<file path="config.mk">
export PLATFORM = ihp-sg13g2
export DESIGN_NAME = approx_mult_pipe
export DESIGN_NICKNAME = d
export VERILOG_FILES = /design/src/rtl/approx_mult_pkg.sv /design/src/rtl/approx_pp_mask.sv /design/src/rtl/approx_mult_pipe.sv
export SDC_FILE = /design/constraint.sdc
export NUM_CORES = 1
export LEC_CHECK = 0
export BUFFER_PORTS_ARGS = -buffer_cell sg13g2_buf_4
export CORE_UTILIZATION = 40
export DETAILED_ROUTE_END_ITERATION = 10
export PLACE_DENSITY_LB_ADDON = 0.3
export SYNTH_ARGS = -nofsm -noshare
export SYNTH_HDL_FRONTEND = slang
export SYNTH_SLANG_ARGS = --single-unit
</file>
<file path="constraint.sdc">
create_clock -name clk -period 2.6 [get_ports clk]
set_clock_uncertainty 0.2 [all_clocks]
set_input_delay 0 -clock clk [delete_from_list [all_inputs] [get_ports clk]]
set_output_delay 0 -clock clk [all_outputs]
set_load 0.01 [all_outputs]
</file>
<file path="src/rtl/approx_mult_pkg.sv">
// approx_mult_pkg: shared defaults, zone mapping and stage control record for approx_mult_pipe
package approx_mult_pkg;
  localparam int DEF_WIDTH = 8;
  localparam int DEF_ZONES = 4;
  localparam int DEF_APX_COLS = 4;
  typedef struct packed {
    logic valid;
    logic approx;
  } stage_ctl_t;
  function automatic int zone_cols(input int width, input int zones);
    return (2 * width - 1 + zones - 1) / zones;
  endfunction
  function automatic int zone_of(input int col, input int width, input int zones);
    int z;
    z = col / zone_cols(width, zones);
    return (z < zones - 1) ? z : zones - 1;
  endfunction
endpackage

</file>
<file path="src/rtl/approx_pp_mask.sv">
// approx_pp_mask: zone-gated partial-product matrix, pp[i][j] = a[j] & b[i] unless its zone is truncated
module approx_pp_mask
  import approx_mult_pkg::*;
#(
  parameter int WIDTH = DEF_WIDTH,
  parameter int NUM_ZONES = DEF_ZONES
) (
  input  logic [WIDTH-1:0]             a,
  input  logic [WIDTH-1:0]             b,
  input  logic [NUM_ZONES-1:0]         trunc,
  output logic [WIDTH-1:0][WIDTH-1:0]  pp
);
  for (genvar i = 0; i < WIDTH; i++) begin : g_row
    for (genvar j = 0; j < WIDTH; j++) begin : g_col
      assign pp[i][j] = a[j] & b[i] & ~trunc[zone_of(i + j, WIDTH, NUM_ZONES)];
    end
  end
endmodule

</file>
<file path="src/rtl/approx_mult_pipe.sv">
// approx_mult_pipe: 3-stage valid/ready zone-truncated multiplier with optional OR-compressed low columns
module approx_mult_pipe
  import approx_mult_pkg::*;
#(
  parameter int WIDTH = DEF_WIDTH,
  parameter int NUM_ZONES = DEF_ZONES,
  parameter int APX_COLS = DEF_APX_COLS
) (
  input  logic                 clk,
  input  logic                 rst,
  input  logic                 in_valid,
  output logic                 in_ready,
  input  logic [WIDTH-1:0]     in_a,
  input  logic [WIDTH-1:0]     in_b,
  input  logic [NUM_ZONES-1:0] in_trunc,
  input  logic                 in_approx,
  output logic                 out_valid,
  input  logic                 out_ready,
  output logic [2*WIDTH-1:0]   out_prod
);
  localparam int PW = 2 * WIDTH;
  localparam logic [PW-1:0] LO_MASK = {PW{1'b1}} >> (PW - APX_COLS);
  logic [WIDTH-1:0][WIDTH-1:0] pp, s1_pp;
  stage_ctl_t s1, s2;
  logic [PW-1:0] sh, row_x, row_y, low_or, s2_x, s2_y, s2_lo;
  logic stall;
  assign stall = out_valid & ~out_ready;
  assign in_ready = ~stall;
  approx_pp_mask #(.WIDTH(WIDTH), .NUM_ZONES(NUM_ZONES)) u_mask (
    .a(in_a),
    .b(in_b),
    .trunc(in_trunc),
    .pp(pp)
  );
  always_comb begin
    sh = '0;
    row_x = '0;
    row_y = '0;
    low_or = '0;
    for (int i = 0; i < WIDTH; i++) begin
      sh = PW'(s1_pp[i]) << i;
      low_or = low_or | (sh & LO_MASK);
      sh = s1.approx ? sh & ~LO_MASK : sh;
      row_x = (i % 2 == 0) ? row_x + sh : row_x;
      row_y = (i % 2 == 1) ? row_y + sh : row_y;
    end
  end
  always_ff @(posedge clk) begin
    if (rst) begin
      s1 <= '0;
      s2 <= '0;
      s1_pp <= '0;
      s2_x <= '0;
      s2_y <= '0;
      s2_lo <= '0;
      out_valid <= 1'b0;
      out_prod <= '0;
    end else if (!stall) begin
      s1 <= '{valid: in_valid, approx: in_approx};
      s1_pp <= pp;
      s2 <= s1;
      s2_x <= row_x;
      s2_y <= row_y;
      s2_lo <= low_or;
      out_valid <= s2.valid;
      if (s2.valid) out_prod <= (s2_x + s2_y) | (s2.approx ? s2_lo : '0);
    end
  end
endmodule

</file>
Yosys cells after proc, flatten, opt, wreduce, memory -nomap -nowiden
Cells that the tools add are included.

storage, ports and cells
  register bits = 133
  input port bits = 25
  output and inout bits = 18
  logic and storage cells = 169

cells by class
  add/subtract/negate cells = 7
  multiplexer cells = 5
  bitwise operators = 139
  reduce and logical (&&, ||, !) cells = 1

operators by type and width
  kind               count
  $and A1 B1 Y1      129
  $add A14 B15 Y16   1
  $add A16 B16 Y16   1
  $mux W16           1
  $mux W4            4
  $or A16 B16 Y16    1
  $add A13 B14 Y15   1
  $add A12 B13 Y14   1
  $add A11 B12 Y13   1
  $add A9 B11 Y12    1
  $or A4 B4 Y4       3
  $add A8 B10 Y11    1
  $not A1 Y1         6
  $reduce_and A2 Y1  1

Longest topological paths before layout
Gate-level depths: netlist (run 1).

  depth in word-level cells = 4
  mapped depth = 15
  mapped depth without buffers = 12

Modules after synthesis
Synthesis (run 1) repeated with hierarchy kept, for this count alone.

unflattened totals
  cells, all modules = 1018
  area, all modules = 14124.7 µm²

modules (own cells, without submodules)
  module            instances  cells each  area each (µm²)  sequential area each (µm²)
  approx_mult_pipe  1          931         13281.0          5829.7
  approx_pp_mask    1          87          843.7            0.0

Worst setup path before layout (run 1)
No wires, ideal clock.

  path type = flip-flop to flip-flop
  from = reg s1_pp[33] (netlist name)
  to = reg s2_x[11]
  setup time = 0.126 ns
  arrival time = 1.769 ns
  data required time = 2.274 ns
  setup slack = 0.505 ns
  stages on the path, launching flop included = 15
  path buffers = 2
  period minus slack after synthesis = 2.095 ns
  path through = dfrbpq_1 -> xor2_1 -> xnor2_1 -> a221oi_1 -> a221oi_1 -> buf_4 -> o21ai_1 -> a21o_1 -> buf_8 -> a21o_1 -> a21o_1 -> a221oi_1 -> xor2_1 -> nand2_1 -> a21oi_1

between the ends
  cells in the longest elaborated chain, start to end = 2

ends and longest elaborated chain
  what                      RTL line                text
  start: declaration        approx_mult_pipe.sv:23  logic [WIDTH-1:0][WIDTH-1:0] pp, s1_pp;
  start signal: assignment  approx_mult_pipe.sv:60  s1_pp <= pp;
  $add A11 B12 Y13          approx_mult_pipe.sv:44  row_x = (i % 2 == 0) ? row_x + sh : row_x;
  $add A13 B14 Y15          approx_mult_pipe.sv:44
  end signal: assignment    approx_mult_pipe.sv:62  s2_x <= row_x;
  end: declaration          approx_mult_pipe.sv:25  logic [PW-1:0] sh, row_x, row_y, low_or, s2_x, s2_y, s2_lo;

No other way between the ends.
A chain may end at the register's enable or synchronous reset.

Final worst setup path (run 1)
  from = reg s2_y[2]
  to = reg out_prod[15]

between the ends
  cells in the longest elaborated chain, start to end = 2

ends and longest elaborated chain
  what                      RTL line                text
  start: declaration        approx_mult_pipe.sv:25
  start signal: assignment  approx_mult_pipe.sv:63  s2_y <= row_y;
  $add A16 B16 Y16          approx_mult_pipe.sv:66  if (s2.valid) out_prod <= (s2_x + s2_y) | (s2.approx ? s2_lo : '0);
  $or A16 B16 Y16           approx_mult_pipe.sv:66
  end signal: assignment    approx_mult_pipe.sv:66
  end: declaration          approx_mult_pipe.sv:19  output logic [2*WIDTH-1:0] out_prod

No other way between the ends.

==> flow_summary_export.csv, run 1 <==
group,metric,value,unit
run_status,outcome,"complete, but fails checks",
run_status,violations,"max-fanout violations",
global_route,grt_pass1_wl,44300,um
routing,dr.pass1.iters,4,
sta,slew_headroom,80.5,%
finish,final_nets,1212,
placement,portBuffers,42,
routing,wl_metal4,562,um
routing,ant_nets,0,
placement,hpwl,20900,um
clocking,cts_root_buf,"buf_8",
sta,worst_slew_pin_slew,0.489,ns
routing,drt_iter0_markers,256,
routing,drc,0,
worst_hold_path,hp-class,"in2reg",
clocking,clkLatencyLatePin,0.38,ns
worst_setup_path,worstPathMaxFanout,5,
routing,via_count,6880,
finish,multi_input_area,7090,sq um
finish,seqCellArea,5830,sq um
sta,fin_crit,2.36,ns
routing,routed_wirelength,27600,um
die,nWellTaps,0,
sta,setup-tns-final,0,ns
placement,dpl_worst_slack,0.196,ns
sta,max_freq,423,MHz
worst_setup_path,reg2reg_depth,12,
sta,holdWs,0.0206,ns
routing,via_per_inst,5.76,
synth,synth_seq_cells,119,
clocking,cts.sinks,119,
die,placementRows,48,
worst_setup_path,r2r-end,"out_prod[15]$_SDFFE_PP0P_",
sta,setup_viol,0,
worst_hold_path,hp-start,"in_a[2]",
placement,gp_congestion,0.497,
die,ios,43,
finish,diodes,0,
worst_setup_path,startpoint_type,"flop",
clocking,cts-resized-gates,0,
die,die_h,221,um
clocking,path_clk_slew,0.02,ns
clocking,htree_levels,5,
global_route,grt_pass1_vias,6979,
clocking,cts_tree,"built",
worst_hold_path,holdPathEnd,"s1_pp[2]$_SDFFE_PP0N_",
worst_setup_path,critPathKind,"reg2reg",
power_and_ir_drop,irDropWorstVdd,5.65,mV
global_route,overflow,0,
routing,wl_metal2,14300,um
sta,period_share,90.9,%
global_route,track_usage,7.73,%
synth,ys_warn_count,1,
worst_setup_path,critPathLaunch,"s2_y[2]$_SDFFE_PP0N_",
worst_setup_path,end_kind,"flop",
finish,area_growth,25.3,%
synth,synth.distinct_cells,33,
synth,synthesis.area,13800,sq um
sta,drv_fanout,1,
global_route,antenna_found_initial,0,
worst_setup_path,reg2reg_from,"s2_y[2]$_SDFFE_PP0N_",
worst_setup_path,rrSetupSlack,0.24,ns
routing,metal3_wirelength,12700,um
synth,synthCells,951,
sta,drv_slew,0,
finish,layout-drive-gt1-share,8.88,%
clocking,clock_path_buffers,3,
worst_hold_path,hold_depth,4,
worst_setup_path,critical_path_arrival,2.41,ns
run,drv_cap,0,
sta,rsz0062_at_grt,"false",
synth,avgSynthCellArea,14.5,sq um
worst_setup_path,crit_required,2.64,ns
sta,finalHoldViolCount,0,
power_and_ir_drop,p_total,5.52,mW
sta,worst_slack,0.236,ns
global_route,grt_max_degree,17,
synth,ys.flop_type,"dfrbpq_1",
power_and_ir_drop,power.density,319,nW/um^2
finish,nFillCells,1980,
clocking,numCtsBuffers,49,
die,die_w,221,um
power_and_ir_drop,p_leak,1110,nW
die,start_util,41.0,%
routing,wl_per_cell,23.1,um
die,die_area,48700,sq um
die,core-area,33600,sq um
synth,ys_seq_area_share,42.3,%
==> layout by cell type, fill, tap and decap left out, drive strengths merged, types with 7 or more instances in the layout <==
master and count:
nor3 50, nor2b 7, nand3b 10, a21oi 83, a22oi 71, xor2 25, and3 7, a21o 16
nor2 149, a221oi 15, nand4 9, buf 147, nor4 7, nand3 19, or2 15, o21ai 48
dlygate4sd3 44, and2 21, nand2b 13, inv 45, tiehi 119, nand2 80, xnor2 68, dfrbpq 119
==> sequential cells by signal, summed over array words and instances, names as in the netlist <==
name,flops
s2_y,15
out_valid,1
s2_lo,4
s2_x,15
s1,2
s2,2
out_prod,16
s1_pp,64
==> worst max-delay path by stage <==
stage,end,cells past startpoint
floorplan,s2_x[11]$_SDFFE_PP0N_,14
detailed placement,s2_x[11]$_SDFFE_PP0N_,12
global placement,s2_x[11]$_SDFFE_PP0N_,11
finish,out_prod[15]$_SDFFE_PP0P_,12
CTS,s2_x[11]$_SDFFE_PP0N_,12
global route,out_prod[15]$_SDFFE_PP0P_,12
==> report_power, final <==
part,switching [mW],internal (mW),total [mW]
logic,0.193,0.155,0.348
clock network,0.740,1.83,2.57
registers,0.0426,2.56,2.60
==> cells in the mapped netlist (3+ instances only) <==
master	instances	area (sq um)
and3_1	7	88.9
nor3_1	49	445
o21ai_1	48	435
nand2b_1	13	118
dfrbpq_1	119	5830
nand2_1	80	581
or4_1	3	43.5
nor2b_1	7	63.5
inv_1	36	196
a221oi_1	15	218
nand4_1	9	98.0
a21oi_1	76	689
and4_1	3	43.5
buf_1	65	472
nor2_1	147	1070
a21o_1	16	203
xnor2_1	68	987
xor2_1	25	363
nand3_1	19	172
a22oi_1	71	770
nor4_1	5	54.4
or2_1	15	136
a21oi_2	7	102
and2_1	21	191
nand3b_1	10	127
buf_8	6	142
==> timing repair <==
item                       in CTS  in global routing
setup endpoints to repair       0                  3
setup buffers                   0                  1
hold buffers                   42                  2
hold endpoints to repair      111                  4
==> metrics by stage <==
| stage | util, % | cell area (sq um) | std cells |
|---|---|---|---|
| 2_1_floorplan | - | 14600 | 1069 |
| 3_3_place_gp | 44.6 | 15000 | 1091 |
| 3_5_place_dp | 44.6 | 15000 | 1091 |
| 4_1_cts | 51.3 | 17200 | 1191 |
| 5_1_grt | 51.4 | 17300 | 1194 |
| 6_report | 51.4 | 17300 | 1194 |
==> final cells by class <==
cell class	count	share of cell area [%]
Clock buffer	49	8.71
Clock inverter	9	0.284
Inverter	36	1.13
Multi-Input combinational cell	720	41.1
Sequential cell	119	33.7
Tie cell	119	5.00
Timing Repair Buffer	142	10.1
==> worst max-delay path, cell delays in order (launching register included) <==
cell and delay (ns):
dfrbpq_1 0.20, or2_1 0.12, a221oi_1 0.21, o21ai_1 0.13
a221oi_1 0.31, o21ai_1 0.24, nand4_1 0.10, nand4_1 0.15
nor2_2 0.12, a21oi_2 0.08, o21ai_1 0.12, xor2_1 0.15
a21oi_1 0.09
==> kinds of logic after synthesis <==
| group | count (synthesis) | synth area share, % |
|---|---|---|
| other | 1 | 0.0527 |
| XOR/XNOR | 93 | 9.79 |
| AND/OR/NAND/NOR | 394 | 24.1 |
| flip-flops | 119 | 42.3 |
| buffers and inverters | 111 | 6.21 |
| AO/OA/AOI/OAI | 233 | 17.5 |
==> routing by layer <==
| metal | GRT usage, % | part of all wire [%] | vias to the layer above |
|---|---|---|---|
| Metal5 | 0 | 0 | - |
| Metal3 | 12.9 | 46 | 99 |
| Metal4 | 0 | 2.0 | 0 |
| Metal2 | 18.5 | 52 | 3056 |
| Metal1 | - | - | 3725 |
(Power assumes the default switching activity.)
==> run 2: changes to the inputs <==
--- a/config.mk
+++ b/config.mk
@@ -5,8 +5,9 @@
 export SDC_FILE = /design/constraint.sdc
 export NUM_CORES = 1
 export LEC_CHECK = 0
+export ABC_AREA = 1
 export BUFFER_PORTS_ARGS = -buffer_cell sg13g2_buf_4
-export CORE_UTILIZATION = 40
+export CORE_UTILIZATION = 50
 export DETAILED_ROUTE_END_ITERATION = 10
 export PLACE_DENSITY_LB_ADDON = 0.3
 export SYNTH_ARGS = -nofsm -noshare
==> flow_summary_export.csv, run 2 <==
group,metric,value,unit
finish,nFillCells,1124,
placement,dp_cells,989,
synth,ys_seq_area_share,47.8,%
synth,synthCells,824,
die,core-area,23500,sq um
routing,via_per_inst,5.42,
clocking,clock_path_buffers,3,
worst_setup_path,crit_family,"buffers and inverters",
sta,period_share,94.2,%
finish,final_cell_mix,"119 x dfrbpq_1, 119 x tiehi, 114 x nor2_1",
finish,largest_register_ffs,64,
synth,ys.flop_type,"dfrbpq_1",
sta,setup-tns-final,0,ns
worst_setup_path,end_kind,"flop",
routing,drc,0,
finish,area_growth,29.7,%
power_and_ir_drop,irDropWorstVdd,6.34,mV
routing,wl_metal2,11600,um
die,die_h,191,um
run_status,outcome,"complete, but fails checks",
finish,largest-register,"s1_pp",
global_route,antenna_found_initial,0,
synth,avgSynthCellArea,14.8,sq um
synth,synth_area_leaders,"dfrbpq_1 48%, nor2_1 6.8%, xnor2_1 6.5%, nand2_1 6.2%, a22oi_1 5.7%",
synth,synth.distinct_cells,28,
clocking,postCtsSetupRepairBufs,0,
sta,drv_fanout,1,
worst_setup_path,cp_common_cell,"buf_1",
placement,portBuffers,42,
finish,top_regs,"s1_pp: 64 flops, out_prod: 16 flops",
finish,final_nets,1102,
finish,fin_cells,1084,
die,die_w,191,um
die,ios,43,
routing,wl_per_cell,20.6,um
worst_setup_path,cpMaxStageDelayCell,"dlygate4sd3_1",
worst_setup_path,path_cells,"nor2b_1 > buf_1 > buf_1 > buf_1 > nor2b_2 > nand3b_1 > dlygate4sd3_1 > a21oi_1 > dlygate4sd3_1",
global_route,grt_pass1_wl,36200,um
power_and_ir_drop,power.density,349,nW/um^2
die,nWellTaps,0,
worst_setup_path,r2r-end,"s1_pp[10]$_SDFFE_PP0N_",
routing,wl_metal4,535,um
global_route,overflow,0,
sta,finalHoldViolCount,0,
die,die_area,36600,sq um
synth,synth.most_common_cell,"dfrbpq_1",
sta,worst_slew_pin_slew,0.461,ns
sta,rsz0062_at_grt,"false",
sta,max_freq,408,MHz
routing,drt_iter0_markers,290,
placement,hpwl,16200,um
clocking,clkLatencyLatePin,0.37,ns
placement,gp_congestion,0.474,
clocking,cts_root_buf,"buf_8",
sta,setup_viol,0,
finish,diodes,0,
worst_hold_path,hp-class,"in2reg",
sta,fin_crit,2.45,ns
synth,ys_warn_count,1,
synth,synthTopCellsByCount,"119 x dfrbpq_1, 114 x nor2_1, 104 x nand2_1",
sta,drv_slew,0,
clocking,path_clk_slew,0.02,ns
routing,dr.pass1.iters,4,
synth,synth_top_area_share,47.8,%
worst_setup_path,critPathKind,"reg2reg",
sta,holdWs,0.0228,ns
clocking,htree_levels,5,
global_route,grt_pass1_vias,6075,
die,placementRows,40,
worst_setup_path,crit_path_max_incr_delay,0.39,ns
routing,routed_wirelength,22400,um
worst_setup_path,reg2reg_depth,9,
global_route,grt_max_degree,17,
run,drv_cap,0,
routing,metal3_wirelength,10200,um
worst_setup_path,path_depth,9,
synth,synth_area_leader_cell,"dfrbpq_1",
clocking,numCtsBuffers,49,
synth,synthesis.area,12200,sq um
worst_setup_path,rrSetupSlack,0.15,ns
routing,via_count,5875,
worst_setup_path,crit_buf_inv,5,
power_and_ir_drop,p_leak,594,nW
finish,layout-drive-gt1-share,10.5,%
global_route,track_usage,8.50,%
worst_setup_path,reg2reg_from,"out_valid$_SDFFE_PP0N_",
synth,synth_seq_cells,119,
worst_setup_path,crit_required,2.65,ns
clocking,cts_tree,"built",
worst_setup_path,critical_path_arrival,2.50,ns
sta,slew_headroom,81.6,%
worst_setup_path,critPathLaunch,"out_valid$_SDFFE_PP0N_",
run_status,violations,"max-fanout violations",
worst_setup_path,crit_path_end,"s1_pp[10]$_SDFFE_PP0N_",
routing,ant_nets,0,
worst_setup_path,startpoint_type,"flop",
die,start_util,51.9,%
clocking,cts.sinks,119,
worst_setup_path,worstPathMaxFanout,8,
## run 2: logic make-up (layout without fill, tap and decap cells)
kind of cell,after synthesis,count (layout),synth area share (%)
AND/OR/NAND/NOR,319,319,20.9
AO/OA/AOI/OAI,197,197,15.8
flip-flops,119,119,47.8
buffers and inverters,106,248,5.72
XOR/XNOR,82,82,9.75
other,1,119,0.0595
## run 2: timing repair
item / CTS / global route
endpoints found under the hold margin: 102 / 0
endpoints found under the setup margin: 0 / 1
hold buffers: 37 / 0
resized for setup: 0 / 1
## run 2: cell type report
| type | count | area [sq um] | share of cell area (%) |
|---|---|---|---|
| timing repair buffer | 124 | 1540 | 9.73 |
| clock buffer | 49 | 1500 | 9.50 |
| multi-input combinational | 598 | 5670 | 35.8 |
| tie | 119 | 864 | 5.46 |
| sequential | 119 | 5830 | 36.8 |
| inverter | 66 | 368 | 2.33 |
| clock inverter | 9 | 49.0 | 0.309 |
## run 2: stage by stage
step / util (%) / setup WS (ns) / power [mW] / instance area [sq um]
final: 67.3 / 0.150 / 5.52 / 15800
after global routing: 67.3 / 0.00257 / 5.68 / 15800
after CTS: 67.3 / 0.0887 / 5.53 / 15800
after detailed placement: 58.1 / 0.564 / 2.93 / 13700
after global placement: 58.1 / 0.624 / 2.93 / 13700
after floorplan: - / 0.771 / 2.83 / 13100
## run 2: worst min path at each step
stage                         start                     end  slack (ns)  cells past startpoint
final                     in_approx      s1[0]$_SDFFE_PP0N_        0.02                      4
after global routing        in_a[0]   s1_pp[0]$_SDFFE_PP0N_       0.005                      4
after global placement          rst    s2_x[2]$_SDFFE_PP0N_       -0.05                      2
after detailed placement        rst    s2_x[2]$_SDFFE_PP0N_       -0.05                      2
after CTS                   in_a[0]   s1_pp[0]$_SDFFE_PP0N_       0.002                      4
after floorplan             in_a[2]  s1_pp[10]$_SDFFE_PP0N_       -0.08                      2
## run 2: power breakdown
| group | internal (mW) | switching (mW) |
|---|---|---|
| logic | 0.153 | 0.194 |
| clock network | 1.83 | 0.736 |
| registers | 2.57 | 0.0363 |
## run 2: worst reg2reg max path: stages (launching register included)
cell and delay [ns]:
dfrbpq_1 0.18, nor2b_1 0.29, buf_1 0.22, buf_1 0.16
buf_1 0.20, nor2b_2 0.17, nand3b_1 0.08, dlygate4sd3_1 0.38
a21oi_1 0.07, dlygate4sd3_1 0.39
## run 2: metal layers
layer   up-vias  part of all wire [%]  GRT usage, %
Metal4        0                   2.4             0
Metal3       98                    46          14.3
Metal5        -                     0             0
Metal1     3222                     -             -
Metal2     2555                    52          20.3
==> run 3: changes to the inputs <==
--- a/config.mk
+++ b/config.mk
@@ -9,7 +9,7 @@
 export BUFFER_PORTS_ARGS = -buffer_cell sg13g2_buf_4
 export CORE_UTILIZATION = 50
 export DETAILED_ROUTE_END_ITERATION = 10
-export PLACE_DENSITY_LB_ADDON = 0.3
+export PLACE_DENSITY = 0.81
 export SYNTH_ARGS = -nofsm -noshare
 export SYNTH_HDL_FRONTEND = slang
 export SYNTH_SLANG_ARGS = --single-unit
==> flow_summary_export.csv, run 3 (synthesis results as in run 2) <==
group,metric,value,unit
die,nWellTaps,0,
sta,worst_slack,0.269,ns
routing,wl_per_cell,21.9,um
routing,wl_metal2,12600,um
sta,setup_viol,0,
sta,fin_crit,2.33,ns
worst_hold_path,hp-class,"in2reg",
worst_hold_path,hold_depth,4,
run_status,violations,"max-fanout violations",
sta,worst_slew_pin_slew,0.487,ns
worst_setup_path,end_kind,"flop",
sta,setup-tns-final,0,ns
worst_setup_path,rrSetupSlack,0.27,ns
global_route,antenna_found_initial,0,
finish,top_regs,"s1_pp: 64 flops, out_prod: 16 flops",
global_route,grt_pass1_wl,38300,um
finish,final_nets,1105,
sta,slew_headroom,80.6,%
routing,dr.pass1.iters,4,
die,die_area,36600,sq um
finish,multi_input_area,5680,sq um
global_route,grt_pass1_vias,6096,
placement,gp_congestion,0.472,
worst_setup_path,reg2reg_from,"out_valid$_SDFFE_PP0N_",
routing,via_count,6071,
finish,largest-register,"s1_pp",
finish,diodes,0,
routing,drt_iter0_markers,346,
placement,hpwl,16600,um
worst_setup_path,critPathLaunch,"out_valid$_SDFFE_PP0N_",
sta,max_freq,429,MHz
clocking,path_clk_slew,0.03,ns
worst_setup_path,worstPathMaxFanout,8,
finish,nFillCells,1129,
power_and_ir_drop,p_switching,0.975,mW
worst_hold_path,hp-start,"in_a[2]",
routing,metal3_wirelength,10200,um
die,start_util,51.9,%
power_and_ir_drop,p_leak,586,nW
worst_hold_path,holdPathEnd,"s1_pp[2]$_SDFFE_PP0N_",
power_and_ir_drop,irDropWorstVdd,9.61,mV
routing,drc,0,
clocking,postCtsSetupRepairBufs,0,
sta,period_share,89.6,%
sta,drv_slew,0,
worst_setup_path,r2r-end,"s1_pp[10]$_SDFFE_PP0N_",
global_route,track_usage,8.96,%
die,die_h,191,um
power_and_ir_drop,comb_power_share,6.5,%
finish,seqCellArea,5830,sq um
clocking,numCtsBuffers,49,
worst_setup_path,critPathKind,"reg2reg",
sta,rsz0062_at_grt,"false",
die,ios,43,
die,core-area,23500,sq um
clocking,cts.sinks,119,
die,placementRows,40,
routing,wl_metal4,930,um
sta,finalHoldViolCount,0,
placement,portBuffers,42,
clocking,cts_root_buf,"buf_8",
routing,ant_nets,0,
finish,largest_register_ffs,64,
finish,layout-drive-gt1-share,10.7,%
clocking,clock_path_buffers,3,
routing,via_per_inst,5.59,
worst_setup_path,critical_path_arrival,2.38,ns
run,drv_cap,0,
clocking,cts_tree,"built",
worst_setup_path,startpoint_type,"flop",
clocking,clkLatencyLatePin,0.37,ns
die,die_w,191,um
routing,routed_wirelength,23800,um
power_and_ir_drop,intPower,4.56,mW
finish,final_cell_mix,"119 x dfrbpq_1, 119 x tiehi, 114 x nor2_1",
sta,drv_fanout,1,
power_and_ir_drop,p_clk_share,46.4,%
power_and_ir_drop,power.density,348,nW/um^2
global_route,overflow,0,
worst_setup_path,crit_required,2.65,ns
power_and_ir_drop,power_frac_seq,47.1,%
clocking,htree_levels,5,
placement,dpl_worst_slack,0.547,ns
global_route,grt_max_degree,17,
power_and_ir_drop,switching_share,17.6,%
finish,area_growth,30.3,%
run_status,outcome,"complete, but fails checks",
worst_setup_path,reg2reg_depth,9,
==> run 3: power by group through the flow <==
stage / Clock [mW] / Combinational [mW] / Sequential, mW
floorplan: 0 / 0.212 / 2.62
global placement: 0 / 0.302 / 2.63
detailed placement: 0 / 0.308 / 2.63
CTS: 2.57 / 0.348 / 2.61
global route: 2.68 / 0.395 / 2.62
finish: 2.57 / 0.357 / 2.61
==> run 3: how the worst max path moves through the flow <==
| stage | end | cells after the start |
|---|---|---|
| 6_report | s1_pp[10]$_SDFFE_PP0N_ | 9 |
| 5_1_grt | s1_pp[10]$_SDFFE_PP0N_ | 9 |
| 2_1_floorplan | s2_y[14]$_SDFFE_PP0N_ | 19 |
| 4_1_cts | s1_pp[10]$_SDFFE_PP0N_ | 9 |
| 3_5_place_dp | out_prod[15]$_SDFFE_PP0P_ | 19 |
| 3_3_place_gp | out_prod[15]$_SDFFE_PP0P_ | 19 |
==> run 3: per-stage QoR <==
stage	utilization, %	std cells	cell area (sq um)	total power, mW	hold slack [ns]
6_report	67.6	1087	15900	5.54	0.0210
4_1_cts	67.6	1087	15900	5.53	0.00453
5_1_grt	67.6	1087	15900	5.69	0.0152
3_3_place_gp	58.1	987	13700	2.93	-0.0325
2_1_floorplan	-	942	13100	2.83	-0.0838
3_5_place_dp	58.1	987	13700	2.94	-0.0275
==> run 3: metal layers <==
metal   GRT usage (%)  share of wire, %
Metal2           22.6                53
Metal3           14.0                43
Metal4          0.146               3.9
Metal5              0                 0
==> run 3: final cells by class <==
cell class | instances | share of cell area [%]
sequential | 119 | 36.7
multi-input combinational | 598 | 35.7
timing repair buffer | 127 | 10.1
clock buffer | 49 | 9.46
tie | 119 | 5.43
inverter | 66 | 2.32
clock inverter | 9 | 0.308
==> run 3: repair_timing <==
action | 4_1_cts | 5_1_grt
gates resized for setup | 0 | 2
hold buffers | 42 | 0
hold endpoints to repair | 96 | 0
endpoints found under the setup margin | 0 | 1
==> run 3: critical path, stage by stage (launching register included) <==
cell	delay [ns]
dfrbpq_1	0.18
nor2b_2	0.23
buf_2	0.21
buf_1	0.16
buf_1	0.20
nor2b_2	0.16
nand3b_1	0.07
dlygate4sd3_1	0.37
a21oi_1	0.06
dlygate4sd3_1	0.38
